**config.mk**
```make
export PLATFORM = ihp-sg13g2
export DESIGN_NAME = bitcount_seq
export DESIGN_NICKNAME = d
export VERILOG_FILES = /design/src/rtl/bitcnt_pkg.sv /design/src/rtl/bitcount_seq_byte_scan.sv /design/src/rtl/bitcount_seq.sv
export SDC_FILE = /design/constraint.sdc
export NUM_CORES = 1
export LEC_CHECK = 0
export BUFFER_PORTS_ARGS = -buffer_cell sg13g2_buf_1
export CAP_MARGIN = 0
export CORE_MARGIN = 18
export CORE_UTILIZATION = 41
export DETAILED_ROUTE_END_ITERATION = 8
export GPL_TIMING_DRIVEN = 0
export MAX_ROUTING_LAYER = Metal4
export PLACE_DENSITY = 0.61
export SKIP_LAST_GASP = 1
export SYNTH_ARGS = -nofsm -noshare
export SYNTH_HDL_FRONTEND = slang
export SYNTH_SLANG_ARGS = --single-unit
```
**constraint.sdc**
```tcl
create_clock -name clk -period 3.08 [get_ports clk]
set_input_delay 0.616 -clock clk [delete_from_list [all_inputs] [get_ports clk]]
set_output_delay 0.616 -clock clk [all_outputs]
set_load 0.02 [all_outputs]
```
**src/rtl/bitcnt_pkg.sv**
```systemverilog
// Shared types for the iterative count-leading/trailing/pop sequencer:
// operation codes, FSM state encodings and byte scan modes.
package bitcnt_pkg;

   typedef logic [31:0] word_t;

   typedef enum logic [1:0] {
      OP_CLZ = 2'b00,
      OP_CLO = 2'b01,
      OP_CTZ = 2'b10,
      OP_POP = 2'b11
   } bitcnt_op_t;

   // FSM state encodings, kept as plain constants so older tools and
   // waveform scripts can match on raw values.
   typedef logic [1:0] bitcnt_state_t;
   localparam bitcnt_state_t ST_IDLE = 2'd0;
   localparam bitcnt_state_t ST_SCAN = 2'd1;
   localparam bitcnt_state_t ST_DONE = 2'd2;

   typedef enum logic [1:0] {
      SCAN_LZ  = 2'd0,
      SCAN_TZ  = 2'd1,
      SCAN_POP = 2'd2
   } scan_mode_t;

   // Byte count that means "the whole byte was zero" (LZ/TZ modes).
   localparam logic [3:0] BYTE_FULL = 4'd8;

   // Byte index of the first byte scanned for a given operation:
   // leading counts start at the top byte, the others at the bottom.
   function automatic logic [1:0] first_idx(input bitcnt_op_t o);
      logic [1:0] r;
      case (o)
         OP_CLZ, OP_CLO: r = 2'd3;
         OP_CTZ, OP_POP: r = 2'd0;
         default:        r = 2'd0;
      endcase
      return r;
   endfunction

   // Scan mode used by the shared byte unit for a given operation.
   function automatic scan_mode_t op_mode(input bitcnt_op_t o);
      scan_mode_t m;
      case (o)
         OP_CLZ, OP_CLO: m = SCAN_LZ;
         OP_CTZ:         m = SCAN_TZ;
         OP_POP:         m = SCAN_POP;
         default:        m = SCAN_POP;
      endcase
      return m;
   endfunction

endpackage

```
**src/rtl/bitcount_seq_byte_scan.sv**
```systemverilog
// Combinational 8-bit scan unit: leading-zero, trailing-zero or popcount
// of one byte, result 0..8.
module byte_scan
   import bitcnt_pkg::*;
(
   input  logic [7:0] val,
   input  logic [1:0] mode,
   output logic [3:0] cnt
);

   logic [3:0] lz;
   logic [3:0] tz;
   logic [3:0] pc;

   // Leading zeros: the highest set bit seen last determines the count.
   always_comb begin
      lz = BYTE_FULL;
      for (int i = 0; i < 8; i++) begin
         if (val[i]) begin
            lz = 4'd7 - 4'(i);
         end else begin
            lz = lz;
         end
      end
   end

   // Trailing zeros: scanning downward, the lowest set bit is seen last.
   always_comb begin
      tz = BYTE_FULL;
      for (int i = 7; i >= 0; i--) begin
         if (val[i]) begin
            tz = 4'(i);
         end else begin
            tz = tz;
         end
      end
   end

   // Population count of the byte.
   always_comb begin
      pc = 4'd0;
      for (int i = 0; i < 8; i++) begin
         pc = pc + {3'b000, val[i]};
      end
   end

   // Select the count for the requested mode.
   always_comb begin
      case (scan_mode_t'(mode))
         SCAN_LZ:  cnt = lz;
         SCAN_TZ:  cnt = tz;
         SCAN_POP: cnt = pc;
         default:  cnt = 4'd0;
      endcase
   end

endmodule

```
**src/rtl/bitcount_seq.sv**
```systemverilog
// Multi-cycle CLZ/CLO/CTZ/POPCNT sequencer. One shared byte scan unit walks
// the operand a byte per cycle, optionally stopping at the first byte that
// is not all-zero. Raises a stall request while busy and honours flush.
module bitcount_seq
   import bitcnt_pkg::*;
#(
   parameter int EARLY_EXIT = 1
)
(
   input  logic        clk,
   input  logic        rst,
   input  logic        start,
   input  logic [1:0]  op,
   input  logic [31:0] operand,
   input  logic        flush,
   output logic        busy,
   output logic        stall_req,
   output logic        result_valid,
   output logic [31:0] result
);

   bitcnt_state_t state;
   bitcnt_state_t state_next;

   bitcnt_op_t    op_in;
   bitcnt_op_t    op_q;
   word_t         data_q;
   logic [5:0]    acc;
   logic [5:0]    acc_next;
   logic [1:0]    idx;
   logic [1:0]    idx_next;
   logic          hit;

   logic          accept;
   logic          scan_step;
   logic          finish;
   logic          byte_stop;
   logic          early;
   logic [7:0]    cur_byte;
   logic [3:0]    cnt;
   logic [3:0]    add;
   scan_mode_t    mode;

   assign op_in     = bitcnt_op_t'(op);
   assign early     = (EARLY_EXIT != 0);
   assign busy      = (state == ST_SCAN);
   assign accept    = start & ~busy & ~flush;
   assign stall_req = busy | accept;
   assign scan_step = busy & ~flush;
   assign mode      = op_mode(op_q);

   // Pick the byte currently under the scan unit.
   always_comb begin
      case (idx)
         2'd0:    cur_byte = data_q[7:0];
         2'd1:    cur_byte = data_q[15:8];
         2'd2:    cur_byte = data_q[23:16];
         2'd3:    cur_byte = data_q[31:24];
         default: cur_byte = 8'd0;
      endcase
   end

   byte_scan u_byte_scan (
      .val  (cur_byte),
      .mode (mode),
      .cnt  (cnt)
   );

   // Accumulate, masking every byte after the first non-full one so a
   // full scan (no early exit) still yields the boundary-limited count.
   always_comb begin
      byte_stop = (op_q != OP_POP) && (cnt != BYTE_FULL);
      if (hit) begin
         add = 4'd0;
      end else begin
         add = cnt;
      end
      acc_next = acc + {2'b00, add};
   end

   // Termination test and byte walk direction for the current operation.
   always_comb begin
      case (op_q)
         OP_CLZ, OP_CLO: begin
            finish   = (early && byte_stop) || (idx == 2'd0);
            idx_next = idx - 2'd1;
         end
         OP_CTZ: begin
            finish   = (early && byte_stop) || (idx == 2'd3);
            idx_next = idx + 2'd1;
         end
         OP_POP: begin
            finish   = (idx == 2'd3);
            idx_next = idx + 2'd1;
         end
         default: begin
            finish   = 1'b1;
            idx_next = idx;
         end
      endcase
   end

   // Next-state logic; flush always returns to IDLE and beats a start.
   always_comb begin
      if (flush) begin
         state_next = ST_IDLE;
      end else begin
         case (state)
            ST_IDLE: begin
               if (accept) begin
                  state_next = ST_SCAN;
               end else begin
                  state_next = ST_IDLE;
               end
            end
            ST_SCAN: begin
               if (finish) begin
                  state_next = ST_DONE;
               end else begin
                  state_next = ST_SCAN;
               end
            end
            ST_DONE: begin
               if (accept) begin
                  state_next = ST_SCAN;
               end else begin
                  state_next = ST_IDLE;
               end
            end
            default: state_next = ST_IDLE;
         endcase
      end
   end

   // FSM state register.
   always_ff @(posedge clk) begin
      if (rst) begin
         state <= ST_IDLE;
      end else begin
         state <= state_next;
      end
   end

   // Operation latch on accept, then per-byte accumulation while scanning.
   always_ff @(posedge clk) begin
      if (rst) begin
         op_q   <= OP_CLZ;
         data_q <= 32'd0;
         acc    <= 6'd0;
         idx    <= 2'd0;
         hit    <= 1'b0;
      end else if (accept) begin
         op_q   <= op_in;
         data_q <= (op_in == OP_CLO) ? ~operand : operand;
         acc    <= 6'd0;
         idx    <= first_idx(op_in);
         hit    <= 1'b0;
      end else if (scan_step) begin
         acc    <= acc_next;
         idx    <= finish ? idx : idx_next;
         hit    <= hit | byte_stop;
      end else begin
         op_q   <= op_q;
         data_q <= data_q;
         acc    <= acc;
         idx    <= idx;
         hit    <= hit;
      end
   end

   // Result register and one-cycle valid pulse; the result is held
   // until the next completed operation.
   always_ff @(posedge clk) begin
      if (rst) begin
         result       <= 32'd0;
         result_valid <= 1'b0;
      end else begin
         result_valid <= scan_step & finish;
         if (scan_step && finish) begin
            result <= {26'd0, acc_next};
         end else begin
            result <= result;
         end
      end
   end

endmodule

```
Yosys cells after proc, flatten, opt, wreduce, memory -nomap -nowiden:

Cells that the tools add are included.

* eq/ne operators: 16
* reductions and logical operators: 18
* muxes and demuxes: 30
* add/subtract/negate cells: 10
* bitwise operators: 9

Operators by type and width (number)
* 4-bit two-way mux: 17
* 32-bit two-way mux: 1
* 32-bit inverter: 1
* 8-bit case mux with 4 select lines: 1
* 4-bit by 1-bit adder with 4-bit output: 6
* 2-bit == test (second input constant): 8
* 2-bit OR reduction: 7
* 2-bit case mux with 2 select lines: 3
* 4-bit case mux with 3 select lines: 1
* 2-bit by 1-bit == test with 1-bit output (second input constant): 5
* 2-bit zero test: 5
* 2-bit two-way mux: 4
* 6-bit by 4-bit adder with 6-bit output: 1
* 2-bit case mux with 3 select lines: 1
* 1-bit bitwise AND: 4
* 2-bit inequality test (second input constant): 2
* 4-bit inequality test (second input constant): 1
* 1-bit case mux with 3 select lines: 1
* 1-bit by 1-bit adder with 2-bit output: 1
* 2-bit by 1-bit adder with 2-bit output (second input constant): 1
* 1-bit logical AND: 2
* 1-bit logical OR: 2
* 1-bit inverter: 2
* 1-bit OR: 2
* other kinds (4): 4

* logic and storage cells: 91
* output and inout port bits: 35
* bits in registers: 52
* bits of input ports: 38

Logic depth before layout (Yosys ltp):

Gate-level depths: netlist (run 1).

* depth in word-level cells: 18
* depth in mapped cells: 16

Modules after synthesis:

From an unflattened synthesis (run 1), not the netlist that was laid out.

* cells, all modules: 430
* area total of the unflattened synthesis: 6428.3 um2

By module, submodules not included
* bitcount_seq: area an instance 5570.1 um2, cells an instance 349, instances 1
* byte_scan: area an instance 858.2 um2, cells an instance 81, instances 1

Worst setup path after synthesis (run 1):

OpenSTA, ideal clock, no wires.

* path kind: reg2reg
* from: reg idx[0]
* to: reg acc[5]
* data required time: 2958 ps
* period minus slack after synthesis: 2177 ps
* arrival: 2055 ps
* buffers on the path: 3
* cell stages (with the launch flop): 15
* setup slack: 903 ps
* cells stage by stage: dfrbpq_1 > buf_8 > buf_16 > mux4_1 > xnor2_1 > xnor2_1 > nor3_1 > a221oi_1 > xor2_1 > a221oi_1 > o21ai_1 > a221oi_1 > buf_2 > nor4_2 > mux2_1

* cells in the longest elaborated chain, start to end: 13

Ends and longest elaborated chain
* start, declared: RTL line bitcount_seq.sv:30 `logic [1:0] idx;`
* start signal, assigned: RTL line bitcount_seq.sv:156 `idx <= first_idx(op_in);`
* start signal, assigned: RTL line bitcount_seq.sv:160 `idx <= finish ? idx : idx_next;`
* start signal, assigned: RTL line bitcount_seq.sv:166 `idx <= idx;`
* 2-bit == test (tied with other cells): RTL line bitcount_seq.sv:54 `case (idx)`
* 8-bit case mux with 4 select lines *: RTL line bitcount_seq.sv:54
* parallel branches: the longest is 8 deep, another holds 4-bit by 1-bit adder with 4-bit output
* 4-bit case mux with 3 select lines *: RTL line bitcount_seq_byte_scan.sv:49 `case (scan_mode_t'(mode))`
* 4-bit two-way mux *: RTL line bitcount_seq.sv:73 `if (hit) begin`
* 6-bit by 4-bit adder with 6-bit output *: RTL line bitcount_seq.sv:78 `acc_next = acc + {2'b00, add};`
* end signal, assigned: RTL line bitcount_seq.sv:159 `acc <= acc_next;`
* end, declared: RTL line bitcount_seq.sv:28 `logic [5:0] acc;`

Mark *: on every way between the ends.
A chain may end at the register's enable or synchronous reset.

Final worst setup path (run 1):

Same ends and word-level chain as after synthesis.

==> tab_implementation.tex, run 1 <==
\begin{tabular}{lr}
\hline
Metric & Value \\
\hline
\multicolumn{2}{l}{\textbf{Worst setup path}} \\
\quad Kind of start point of the critical path & flip-flop \\
\quad CP Class & flip-flop to flip-flop \\
\quad CP Data Arrival Time & 3010 ps \\
\quad Buffers and inverters on the worst path & 9 \\
\quad Delay of the slowest cell on the worst path & 330 ps \\
\quad Required time of the critical path & 3200 ps \\
\quad Slowest CP cell & mux4\_1 \\
\quad Crit-path max FO & 8 \\
\quad CP endpoint kind & flip-flop \\
\quad Cell-by-cell listing of the critical path & buf\_8 > buf\_16 > buf\_2 > mux4\_1 > buf\_4 > buf\_1 > inv\_1 > a221oi\_1 > a22oi\_1 > nand4\_1 > buf\_2 > xor2\_1 > a221oi\_1 > buf\_1 > nor3\_1 > a221oi\_1 > buf\_2 > nor4\_2 > mux2\_1 \\
\quad Family with the most delay on the worst path & buffers and inverters \\
\multicolumn{2}{l}{\textbf{Power and ir drop}} \\
\quad Combinational share of power & 20.6\% \\
\quad Power per unit of standard cell area & 193 nW/um\^{}2 \\
\quad Power dissipated by switching net loads & 338 uW \\
\quad Clock share of power & 17.1\% \\
\quad Sequential share of power & 62.4\% \\
\quad Switching power share of the total & 22.1\% \\
\quad Worst IR Drop VDD & 2370 uV \\
\quad Leakage dissipation & 516 nW \\
\quad Cell internal pwr & 1.19 mW \\
\multicolumn{2}{l}{\textbf{Drt}} \\
\quad Mean number of vias per cell & 5.35 \\
\quad Residual DRC & 0 \\
\quad Total vias in the final route & 3,375 \\
\quad Number of iterations in the first detailed-routing pass & 4 \\
\quad Starting DRT DRC Count & 253 \\
\quad Final WL & 13,800 um \\
\quad Antenna-violating nets left & 0 \\
\quad Detail-routed net length per standard cell & 21.8 um \\
\multicolumn{2}{l}{\textbf{Final layout}} \\
\quad Post-layout utilization of the core & 50.1\% \\
\quad Synthesis-to-finish area growth & 19.0\% \\
\quad Fraction of layout cells with a size suffix above 1 & 4.60\% \\
\quad Post-route non-filler standard cell count & 631 \\
\quad NumNets Final & 667 \\
\quad Diode insertion count for antenna repair & 0 \\
\multicolumn{2}{l}{\textbf{Timing}} \\
\quad Ratio of final minimum period to clock period & 93.7\% \\
\quad Final-layout setup total negative slack & 0 ps \\
\quad Final Hold Vio Count & 0 \\
\quad Number of max-fanout violations in the final report & 0 \\
\quad Worst-margin pin slew & 344 ps \\
\quad Worst slew margin relative to its limit & 86.3\% \\
\quad Final Max Slew Viols & 0 \\
\quad Fmax achieved & 346 MHz \\
\quad Final hold slack & 307 ps \\
\quad Worst Clk Skew & 7.03 ps \\
\quad Minimum period implied by the final worst setup slack & 2890 ps \\
\quad Final setup fails & 0 \\
\multicolumn{2}{l}{\textbf{Placed design}} \\
\quad Detailed placement HPWL & 11,100 um \\
\quad Buffers added on ports & 45 \\
\quad Placed insts & 611 \\
\quad Placer Congestion & 0.608 \\
\multicolumn{2}{l}{\textbf{Die}} \\
\quad Overall die width & 164 um \\
\quad Well tap count & 0 \\
\quad Core area & 15,900 um\^{}2 \\
\quad Site row count & 33 \\
\quad Die Height & 164 um \\
\quad Floorplan die area & 26,800 um\^{}2 \\
\quad Initial Util & 42.1\% \\
\quad I/O pin cnt & 73 \\
\multicolumn{2}{l}{\textbf{Clocking}} \\
\quad Clock sinks & 52 \\
\quad Clk slew on worst S/H paths & 50 ps \\
\quad CTS tree & built \\
\quad Buffer levels on the longest clock path & 2 \\
\quad Hold buffer count at CTS & 0 \\
\quad Deepest level of the CTS H-tree & 3 \\
\quad Worst skew pair latency & 240 ps \\
\quad Clock tree root buffer cell & buf\_4 \\
\quad Number of buffers inserted during clock tree synthesis & 9 \\
\multicolumn{2}{l}{\textbf{Synthesis}} \\
\quad Number of warnings printed during yosys synthesis & 1 \\
\quad Post-synthesis sequential area ratio & 38.2\% \\
\quad Average cell area after synthesis & 14.4 um\^{}2 \\
\quad Synth unique cells & 37 \\
\quad Post-synthesis instance area & 6680 um\^{}2 \\
\quad Synth Register Bits & 52 \\
\quad Gate count after technology mapping & 465 \\
\multicolumn{2}{l}{\textbf{Global route}} \\
\quad First-pass GRT wire length & 21,500 um \\
\quad Via count of the first global-routing pass & 3,377 \\
\quad Remaining global-route overflow & 0 \\
\quad Largest net degree at the start of global routing & 9 \\
\quad Antenna violations before repair & 0 \\
\quad GRT Total Usage & 9.76\% \\
\multicolumn{2}{l}{\textbf{Run}} \\
\quad MaxCap Viol Count & 0 \\
\multicolumn{2}{l}{\textbf{Status}} \\
\quad Run status & finished clean \\
\multicolumn{2}{l}{\textbf{Hold path}} \\
\quad Class of the tightest hold or removal check & flip-flop to flip-flop \\
\hline
\end{tabular}
synth_stat cells, drive strengths merged:
cell type   n  share of area [%]
a21o        1               0.19
a21oi      52                7.1
a221oi      6                1.3
a22oi       3               0.49
and2        7               0.95
and3        3               0.57
buf        61                7.9
dfrbpq     52                 38
inv        16                1.3
mux2        4                1.1
mux4        8                4.6
nand2      17                1.9
nand2b     12                1.6
nand3       6               0.82
nand3b      7                1.3
nand4       3               0.49
nor2       98                 11
nor2b       6               0.82
nor3       18                2.6
nor4        7                1.3
o21ai      21                2.9
or2         1               0.14
or3         3               0.57
or4         2               0.43
tiehi       1               0.11
tielo       1               0.11
xnor2      46                 10
xor2        3               0.65
path summary, 6_finish.rpt:
kind,startpoint,to,slack (ps),depth (start not counted)
worst min-delay path,data_q[2],data_q[2],310,2
worst min register to register,data_q[2],data_q[2],310,2
worst max-delay path,idx[0],acc[5],190,19
worst max register to register,idx[0],acc[5],190,19
metal layers:
layer | wire length, um | vias up | GRT usage, %
Metal1 | - | 1827 | -
Metal2 | 7310 | 1465 | 18.0
Metal3 | 6120 | 83 | 10.8
Metal4 | 329 | 0 | 0.121
Metal5 | 0 | - | -
cells by family after synthesis:
family | count (synthesis) | synth area share (%)
AND/OR/NAND/NOR | 190 | 24.2
AO/OA/AOI/OAI | 83 | 11.9
buffers and inverters | 77 | 9.21
flip-flops | 52 | 38.2
XOR/XNOR | 49 | 10.7
multiplexers | 12 | 5.65
other | 2 | 0.217
registers in the layout (all words and copies together) (netlist names):
register,cells
idx,2
op_q,2
result,6
state,2
acc,6
result_valid,1
data_q,32
hit,1
cells in the final DEF, fill, tap and decap left out, types with 4 or more instances in the layout:
| cell type | count |
|---|---|
| tiehi | 52 |
| nor3_1 | 17 |
| nor2b_1 | 6 |
| nand2_1 | 16 |
| a221oi_1 | 6 |
| mux4_1 | 8 |
| o21ai_1 | 21 |
| nand3b_1 | 7 |
| dfrbpq_1 | 52 |
| and2_1 | 7 |
| buf_2 | 10 |
| buf_4 | 12 |
| nor2_1 | 97 |
| tielo | 26 |
| buf_1 | 123 |
| nand2b_1 | 12 |
| inv_1 | 20 |
| nor4_1 | 6 |
| nand3_1 | 6 |
| mux2_1 | 4 |
| xnor2_1 | 46 |
| a21oi_1 | 52 |
power groups by stage:
stage	sequential [mW]	clock, mW	combinational (mW)
after floorplan	0.966	0	0.233
after global placement	0.968	0	0.291
after detailed placement	0.969	0	0.304
after CTS	0.955	0.273	0.305
after global routing	0.955	0.298	0.347
final	0.955	0.262	0.315
per-stage QoR:
stage	area [um^2]	setup slack (ps)	total power, mW
floorplan	7230	903	1.20
global placement	7560	530	1.26
detailed placement	7740	-21.3	1.27
CTS	7890	113	1.53
global route	7950	-26.5	1.60
finish	7950	194	1.53
final cells by class:
cell class / instances / area (um^2)
fillers: 968 / 7920
tie cells: 78 / 566
flip-flops and latches: 52 / 2550
multi-input cells: 334 / 3500
clock buffers: 9 / 131
clock inverters: 4 / 21.8
plain buffers: 61 / 528
inverters: 16 / 87.1
repair buffers: 77 / 568
timing repair:
item	4_1_cts	5_1_grt
gates resized for setup	1	1
endpoints found under the setup margin	5	5
setup buffers	0	7
pin swaps	0	4
endpoints found under the hold margin	0	0
worst min-delay path, cell delays in order, from the launching register on:
cell and delay, ps:
dfrbpq_1 190, a21oi_1 70, nor2_1 30
Power figures use the tool's default switching activity.
==> inputs of run 2 (changes only) <==
CORE_UTILIZATION = 47   (was 41)
PLACE_DENSITY = 0.68   (was 0.61)
==> tab_implementation.tex, run 2 (synthesis results as in run 1) <==
\begin{tabular}{lr}
\hline
Metric & Value \\
\hline
\multicolumn{2}{l}{\textbf{Clocking}} \\
\quad Clk slew on worst S/H paths & 50 ps (about the same) \\
\quad Worst skew pair latency & 230 ps (about the same) \\
\quad CTS tree & built \\
\quad Deepest level of the CTS H-tree & 3 (unchanged) \\
\quad Hold buffer count at CTS & 0 (unchanged) \\
\quad Number of buffers inserted during clock tree synthesis & 9 (unchanged) \\
\quad Buffer levels on the longest clock path & 2 (unchanged) \\
\quad Clock sinks & 52 (unchanged) \\
\quad Clock tree root buffer cell & buf\_4 \\
\multicolumn{2}{l}{\textbf{Die}} \\
\quad Core area & 13,900 um\^{}2 (-12\%) \\
\quad Initial Util & 48.1\% (+6.0 points) \\
\quad Site row count & 31 (-6.1\%) \\
\quad Floorplan die area & 24,100 um\^{}2 (-10\%) \\
\quad Well tap count & 0 (unchanged) \\
\quad Overall die width & 155 um (-5.1\%) \\
\quad Die Height & 155 um (-5.1\%) \\
\quad I/O pin cnt & 73 (unchanged) \\
\multicolumn{2}{l}{\textbf{Final layout}} \\
\quad Synthesis-to-finish area growth & 19.2\% \\
\quad Diode insertion count for antenna repair & 0 (unchanged) \\
\quad Largest registers & data\_q: 32 flops, acc: 6 flops, result: 6 flops \\
\quad Leading cell type in the layout, fill and taps excluded & buf\_1 \\
\quad NumNets Final & 667 (unchanged) \\
\quad Fill count & 802 (-17\%) \\
\quad Commonest cells after routing, fill and taps aside & 124 x buf\_1, 97 x nor2\_1, 52 x a21oi\_1, 52 x dfrbpq\_1, 52 x tiehi \\
\quad Largest register FFs & 32 (unchanged) \\
\quad Fraction of layout cells with a size suffix above 1 & 4.44\% (-0.16 points) \\
\quad Post-route non-filler standard cell count & 631 (unchanged) \\
\quad Register with the most flip-flops & data\_q \\
\multicolumn{2}{l}{\textbf{Timing}} \\
\quad Ratio of final minimum period to clock period & 93.6\% (-0.12 points) \\
\quad Final Max Slew Viols & 0 (unchanged) \\
\quad Final Hold Vio Count & 0 (unchanged) \\
\quad Worst slew margin relative to its limit & 85.9\% (-0.34 points) \\
\quad Minimum period implied by the final worst setup slack & 2880 ps (-3.60 ps) \\
\quad Final setup fails & 0 (unchanged) \\
\quad Number of max-fanout violations in the final report & 0 (unchanged) \\
\quad Worst Clk Skew & 5.26 ps (-1.78 ps) \\
\quad RSZ-0062 raised after global routing & no \\
\quad Worst-margin pin slew & 353 ps (+8.51 ps) \\
\quad Fmax achieved & 347 MHz (+0.12\%) \\
\multicolumn{2}{l}{\textbf{Global route}} \\
\quad GRT Total Usage & 11.0\% (+1.2 points) \\
\quad Remaining global-route overflow & 0 (unchanged) \\
\quad Via count of the first global-routing pass & 3,419 (+1.2\%) \\
\quad First-pass GRT wire length & 21,900 um (+2.0\%) \\
\quad Antenna violations before repair & 0 (unchanged) \\
\quad Largest net degree at the start of global routing & 9 (unchanged) \\
\multicolumn{2}{l}{\textbf{Placed design}} \\
\quad Detailed placement HPWL & 11,100 um (-0.16\%) \\
\quad Placer Congestion & 0.616 (+1.2\%) \\
\quad Placed insts & 611 (unchanged) \\
\quad Buffers added on ports & 45 (unchanged) \\
\multicolumn{2}{l}{\textbf{Status}} \\
\quad Run status & finished clean \\
\multicolumn{2}{l}{\textbf{Hold path}} \\
\quad Class of the tightest hold or removal check & flip-flop to flip-flop \\
\multicolumn{2}{l}{\textbf{Worst setup path}} \\
\quad CP Data Arrival Time & 3000 ps (about the same) \\
\quad Slack of the worst reg-to-reg path & 200 ps (about the same) \\
\quad Crit-path max FO & 8 (unchanged) \\
\quad Kind of start point of the critical path & flip-flop \\
\quad CP Class & flip-flop to flip-flop \\
\quad Required time of the critical path & 3200 ps (about the same) \\
\quad CP endpoint kind & flip-flop \\
\multicolumn{2}{l}{\textbf{Power and ir drop}} \\
\quad Leakage dissipation & 398 nW (-23\%) \\
\quad Power per unit of standard cell area & 193 nW/um\^{}2 (about the same) \\
\quad Power Total & 1.53 mW (+0.15\%) \\
\quad Worst IR Drop VDD & 2000 uV (-16\%) \\
\multicolumn{2}{l}{\textbf{Drt}} \\
\quad Starting DRT DRC Count & 164 (-35\%) \\
\quad Number of iterations in the first detailed-routing pass & 4 (unchanged) \\
\quad Detail-routed net length per standard cell & 21.8 um (-0.18\%) \\
\quad Residual DRC & 0 (unchanged) \\
\quad Antenna-violating nets left & 0 (unchanged) \\
\quad Final WL & 13,700 um (-0.18\%) \\
\quad Mean number of vias per cell & 5.40 (+0.92\%) \\
\quad Total vias in the final route & 3,406 (+0.92\%) \\
\multicolumn{2}{l}{\textbf{Run}} \\
\quad MaxCap Viol Count & 0 (unchanged) \\
\hline
\end{tabular}
## run 2: cell types whose count changed in the layout (fill, tap and decap cells not counted)
| cell | previous run | this run |
|---|---|---|
| buf_4 | 12 | 14 |
| buf_1 | 123 | 124 |
| buf_2 | 10 | 7 |
## run 2: through the flow
step	hold WS, ps	setup WS (ps)	area (um^2)	setup TNS (ps)	util, %
floorplan	283	903	7230	0	-
global placement	293	548	7560	0	54.4
detailed placement	295	-98.7	7740	-444	55.7
CTS	308	49.8	7890	0	56.8
global route	324	22.4	7960	0	57.3
finish	306	198	7960	0	57.3
## run 2: final timing paths
check / startpoint / endpoint / cells after the start
max: idx[0] / acc[5] / 18
min: data_q[16] / data_q[16] / 2
max reg2reg: idx[0] / acc[5] / 18
min reg2reg: data_q[16] / data_q[16] / 2
## run 2: what timing repair did
item                                    in CTS  in global routing
endpoints found under the setup margin       5                  6
setup buffers                                0                  7
pin swaps                                    0                  4
gates resized for setup                      1                  2
## run 2: where the power goes
group | switching [mW] | total, mW | internal [mW]
combinational | 0.180 | 0.318 | 0.137
sequential | 0.0103 | 0.956 | 0.945
clock | 0.149 | 0.261 | 0.112
total | 0.339 | 1.53 | 1.19
## run 2: critical path, cell delays in order (launching register included)
cell,delay [ps]
dfrbpq_1,190
buf_8,90
buf_16,70
buf_4,140
mux4_1,310
buf_4,110
buf_1,140
inv_1,140
a221oi_1,130
a22oi_1,110
nand4_1,130
buf_4,110
xor2_1,120
a221oi_1,250
o21ai_1,150
a221oi_1,200
buf_2,180
nor4_2,50
mux2_1,140
## run 2: cell type report
cell class                      instances  area [um^2]  area share (%)
Multi-Input combinational cell        334         3500            44.0
Sequential cell                        52         2550            32.0
Timing Repair Buffer                   77          577            7.25
Tie cell                               78          566            7.11
Buffer                                 61          528            6.63
Clock buffer                            9          131            1.64
Inverter                               16         87.1            1.09
Clock inverter                          4         21.8           0.274
## run 2: layer usage
metal,GRT usage (%),wire [um],vias up
Metal5,-,0,-
Metal2,20.6,7200,1474
Metal3,12.1,5840,104
Metal1,-,-,1828
Metal4,0.0382,693,0
==> inputs of run 3 (changes only) <==
ABC_AREA = 1   (was default)
PLACE_DENSITY = 0.69   (was 0.68)
==> tab_implementation.tex, run 3 <==
\begin{tabular}{lr}
\hline
Metric & Value \\
\hline
\multicolumn{2}{l}{\textbf{Placed design}} \\
\quad Buffers added on ports & 46 (+2.2\%) \\
\quad Detailed placement HPWL & 10,200 um (-8.2\%) \\
\quad Placed insts & 573 (-6.2\%) \\
\quad Placer Congestion & 0.643 (+4.5\%) \\
\quad Post-place instance area & 7040 um\^{}2 (-9.0\%) \\
\multicolumn{2}{l}{\textbf{Synthesis}} \\
\quad Yosys top cell area share & 42.3\% (+4.2 points) \\
\quad Commonest register cell after synthesis & dfrbpq\_1 \\
\quad Post-synthesis sequential area ratio & 42.3\% (+4.2 points) \\
\quad Biggest area consumer among synthesized cells & dfrbpq\_1 \\
\quad Number of warnings printed during yosys synthesis & 1 (unchanged) \\
\quad Synth Register Bits & 52 (unchanged) \\
\quad Most frequently used cell type in the post-synthesis netlist & a21oi\_1 \\
\quad Commonest cells post-synth & 62 x a21oi\_1, 58 x o21ai\_1, 52 x dfrbpq\_1, 42 x buf\_1, 40 x nand2\_1 \\
\quad Post-synthesis instance area & 6020 um\^{}2 (-9.9\%) \\
\quad Leading post-synthesis cells by cell area & dfrbpq\_1 42\%, a21oi\_1 9.3\%, o21ai\_1 8.7\% \\
\quad Gate count after technology mapping & 432 (-7.1\%) \\
\quad Synth unique cells & 30 (-19\%) \\
\quad Average cell area after synthesis & 13.9 um\^{}2 (-3.0\%) \\
\multicolumn{2}{l}{\textbf{Drt}} \\
\quad Routed wire length on Metal3 & 5390 um (-7.7\%) \\
\quad Final WL & 12,200 um (-11\%) \\
\quad Residual DRC & 0 (unchanged) \\
\quad Antenna-violating nets left & 0 (unchanged) \\
\quad Number of iterations in the first detailed-routing pass & 4 (unchanged) \\
\quad Routed Metal4 length & 323 um (-53\%) \\
\quad Top metal layer carrying routed signals & Metal4 \\
\quad Detail-routed net length per standard cell & 20.7 um (-4.7\%) \\
\quad Mean number of vias per cell & 5.20 (-3.7\%) \\
\quad Total vias in the final route & 3,068 (-9.9\%) \\
\quad Starting DRT DRC Count & 200 (+22\%) \\
\quad Post-route Metal2 wirelength & 6520 um (-9.3\%) \\
\multicolumn{2}{l}{\textbf{Global route}} \\
\quad Antenna violations before repair & 0 (unchanged) \\
\quad First-pass GRT wire length & 19,400 um (-12\%) \\
\quad Via count of the first global-routing pass & 3,120 (-8.7\%) \\
\quad Largest net degree at the start of global routing & 9 (unchanged) \\
\quad GRT Total Usage & 10.6\% (-0.35 points) \\
\quad Remaining global-route overflow & 0 (unchanged) \\
\multicolumn{2}{l}{\textbf{Worst setup path}} \\
\quad Delay of the slowest cell on the worst path & 220 ps (-90 ps) \\
\quad Crit-path max FO & 8 (unchanged) \\
\quad Buffers and inverters on the worst path & 5 (-3) \\
\quad Slack of the worst reg-to-reg path & 260 ps (+60 ps) \\
\quad Kind of start point of the critical path & flip-flop \\
\quad Required time of the critical path & 3190 ps (about the same) \\
\quad Depth of the worst register-to-register path & 25 (+7) \\
\quad Slowest CP cell & dfrbpq\_1 \\
\quad CP endpoint kind & flip-flop \\
\quad Family with the most delay on the worst path & simple AND/OR/NAND/NOR gates \\
\quad CP Data Arrival Time & 2930 ps (-70 ps) \\
\quad Worst R2R End & result[5] \\
\quad CP Class & flip-flop to flip-flop \\
\quad Worst reg2reg path startpoint & idx[0] \\
\multicolumn{2}{l}{\textbf{Clocking}} \\
\quad Clock tree root buffer cell & buf\_4 \\
\quad Number of buffers inserted during clock tree synthesis & 9 (unchanged) \\
\quad Clock sinks & 52 (unchanged) \\
\quad Buffer levels on the longest clock path & 2 (unchanged) \\
\quad Deepest level of the CTS H-tree & 3 (unchanged) \\
\quad Worst skew pair latency & 230 ps (about the same) \\
\quad Hold buffer count at CTS & 0 (unchanged) \\
\quad Clk slew on worst S/H paths & 50 ps (about the same) \\
\quad CTS tree & built \\
\multicolumn{2}{l}{\textbf{Die}} \\
\quad Floorplan die area & 22,200 um\^{}2 (-7.6\%) \\
\quad Well tap count & 0 (unchanged) \\
\quad Die Height & 149 um (-3.9\%) \\
\quad Site row count & 29 (-6.5\%) \\
\quad Overall die width & 149 um (-3.9\%) \\
\quad Initial Util & 48.7\% (+0.60 points) \\
\quad I/O pin cnt & 73 (unchanged) \\
\quad Core area & 12,400 um\^{}2 (-11\%) \\
\multicolumn{2}{l}{\textbf{Power and ir drop}} \\
\quad Switching power share of the total & 22.5\% (+0.43 points) \\
\quad Cell internal pwr & 1.18 mW (-1.4\%) \\
\quad Power per unit of standard cell area & 210 nW/um\^{}2 (+9.2\%) \\
\quad Worst IR Drop VDD & 3430 uV (+72\%) \\
\quad Combinational share of power & 19.1\% (-1.6 points) \\
\quad Power dissipated by switching net loads & 343 uW (+1.0\%) \\
\quad Power Total & 1.52 mW (-0.88\%) \\
\quad Leakage dissipation & 345 nW (-13\%) \\
\quad Sequential share of power & 64.0\% (+1.7 points) \\
\quad Clock share of power & 16.9\% (about the same) \\
\multicolumn{2}{l}{\textbf{Final layout}} \\
\quad Largest register FFs & 32 (unchanged) \\
\quad Post-layout utilization of the core & 58.4\% (+1.2 points) \\
\quad NumNets Final & 626 (-6.1\%) \\
\quad Cell area after layout & 7230 um\^{}2 (-9.2\%) \\
\quad Leading cell type in the layout, fill and taps excluded & buf\_1 \\
\quad Register with the most flip-flops & data\_q \\
\quad Commonest cells after routing, fill and taps aside & 110 x buf\_1, 62 x a21oi\_1, 58 x o21ai\_1, 52 x dfrbpq\_1, 52 x tiehi \\
\quad Synthesis-to-finish area growth & 20.1\% \\
\quad Fill count & 715 (-11\%) \\
\quad Largest registers & data\_q: 32 flops, acc: 6 flops, result: 6 flops \\
\quad Fraction of layout cells with a size suffix above 1 & 6.61\% (+2.2 points) \\
\quad Post-route non-filler standard cell count & 590 (-6.5\%) \\
\quad Diode insertion count for antenna repair & 0 (unchanged) \\
\multicolumn{2}{l}{\textbf{Timing}} \\
\quad Minimum period implied by the final worst setup slack & 2820 ps (-63.2 ps) \\
\quad Worst Clk Skew & 4.50 ps (-0.758 ps) \\
\quad Number of max-fanout violations in the final report & 0 (unchanged) \\
\quad Final Hold Vio Count & 0 (unchanged) \\
\quad Final Max Slew Viols & 0 (unchanged) \\
\quad Worst-margin pin slew & 425 ps (+72.5 ps) \\
\quad Worst slew margin relative to its limit & 83.0\% (-2.9 points) \\
\quad Final setup fails & 0 (unchanged) \\
\quad Final hold slack & 340 ps (+33.6 ps) \\
\quad Ratio of final minimum period to clock period & 91.5\% (-2.1 points) \\
\quad Fmax achieved & 355 MHz (+2.2\%) \\
\multicolumn{2}{l}{\textbf{Run}} \\
\quad MaxCap Viol Count & 0 (unchanged) \\
\multicolumn{2}{l}{\textbf{Hold path}} \\
\quad Startpoint of the worst hold path & result[0] \\
\quad Class of the tightest hold or removal check & flip-flop to flip-flop \\
\quad Instance count along the most critical hold path & 2 (unchanged) \\
\quad Worst Hold Endpoint & result[0] \\
\multicolumn{2}{l}{\textbf{Status}} \\
\quad Run status & finished clean \\
\hline
\end{tabular}
[run 3: changes by cell type in the layout (fill, tap and decap cells not counted), sizes merged, moves of 7 or more]
cell and delta:
nor3 -14, nand3 +20, a21oi +14, xnor2 -42
and2 -7, nor2 -71, xor2 +32, nand2b -9
nand2 +37, mux4 -8, inv +24, buf -25
o21ai +37
[run 3: what timing repair did]
| action | 4_1_cts | 5_1_grt |
|---|---|---|
| setup endpoints to repair | 0 | 6 |
| gates resized for setup | 0 | 2 |
| setup buffers | 0 | 4 |
[run 3: per-layer routing]
| metal | up-vias | track usage (%) |
|---|---|---|
| Metal1 | 1692 | - |
| Metal2 | 1315 | 19.8 |
| Metal3 | 61 | 11.8 |
| Metal4 | 0 | 0 |
| Metal5 | - | - |
[run 3: final cells by class]
type / instances / area [um^2] / area share (%)
Tie cell: 78 / 566 / 7.83
Clock inverter: 4 / 21.8 / 0.301
Buffer: 44 / 374 / 5.17
Clock buffer: 9 / 131 / 1.81
Timing Repair Buffer: 69 / 503 / 6.95
Inverter: 40 / 225 / 3.11
Sequential cell: 52 / 2550 / 35.2
Multi-Input combinational cell: 294 / 2860 / 39.6
[run 3: stage by stage]
step           setup TNS [ps]  setup WS, ps
3_3_place_gp                0           530
4_1_cts                     0           172
2_1_floorplan               0           907
5_1_grt                  -116         -37.9
3_5_place_dp                0           190
6_report                    0           261
[run 3: worst max-delay path by stage]
stage                     startpoint         to  slack (ps)  cells after the start
after CTS                     idx[0]  result[5]         170                     24
final                         idx[0]  result[5]         260                     25
after detailed placement      idx[0]  result[5]         190                     24
after global placement        idx[1]  result[5]         530                     22
after global routing          idx[0]  result[4]         -40                     26
after floorplan               idx[0]     acc[5]         910                     26
[run 3: cells by family after synthesis]
family,Yosys count,synth area share (%)
DFF,52,42.3
and+or+nand+nor,125,17.9
other,2,0.241
AOI/OAI and AO/OA,130,20.2
xor gates and xnor gates,39,9.41
buffers and inverters,84,9.95
[run 3: worst reg2reg max path: stages (launching register included)]
cell and delay, ps:
dfrbpq_1 220, buf_16 90, buf_1 160, nor2_2 70
buf_2 130, nand2_1 60, o21ai_1 70, nor2_1 200
inv_1 130, nand3_1 90, nand3_1 130, nand2_1 70
nand2_2 60, nand3_1 80, buf_1 90, a21oi_1 70
o21ai_1 160, nand3_1 160, o21ai_1 170, nand2_1 90
nand2_2 50, nand2_2 50, nand2_2 60, nand3_1 100
nand2_2 80, a21oi_2 60
[run 3: power by group through the flow]
| stage | sequential [mW] | combinational (mW) | clock (mW) |
|---|---|---|---|
| after CTS | 0.973 | 0.283 | 0.267 |
| after floorplan | 0.982 | 0.212 | 0 |
| final | 0.973 | 0.291 | 0.257 |
| after global placement | 0.985 | 0.266 | 0 |
| after detailed placement | 0.986 | 0.282 | 0 |
| after global routing | 0.975 | 0.325 | 0.294 |
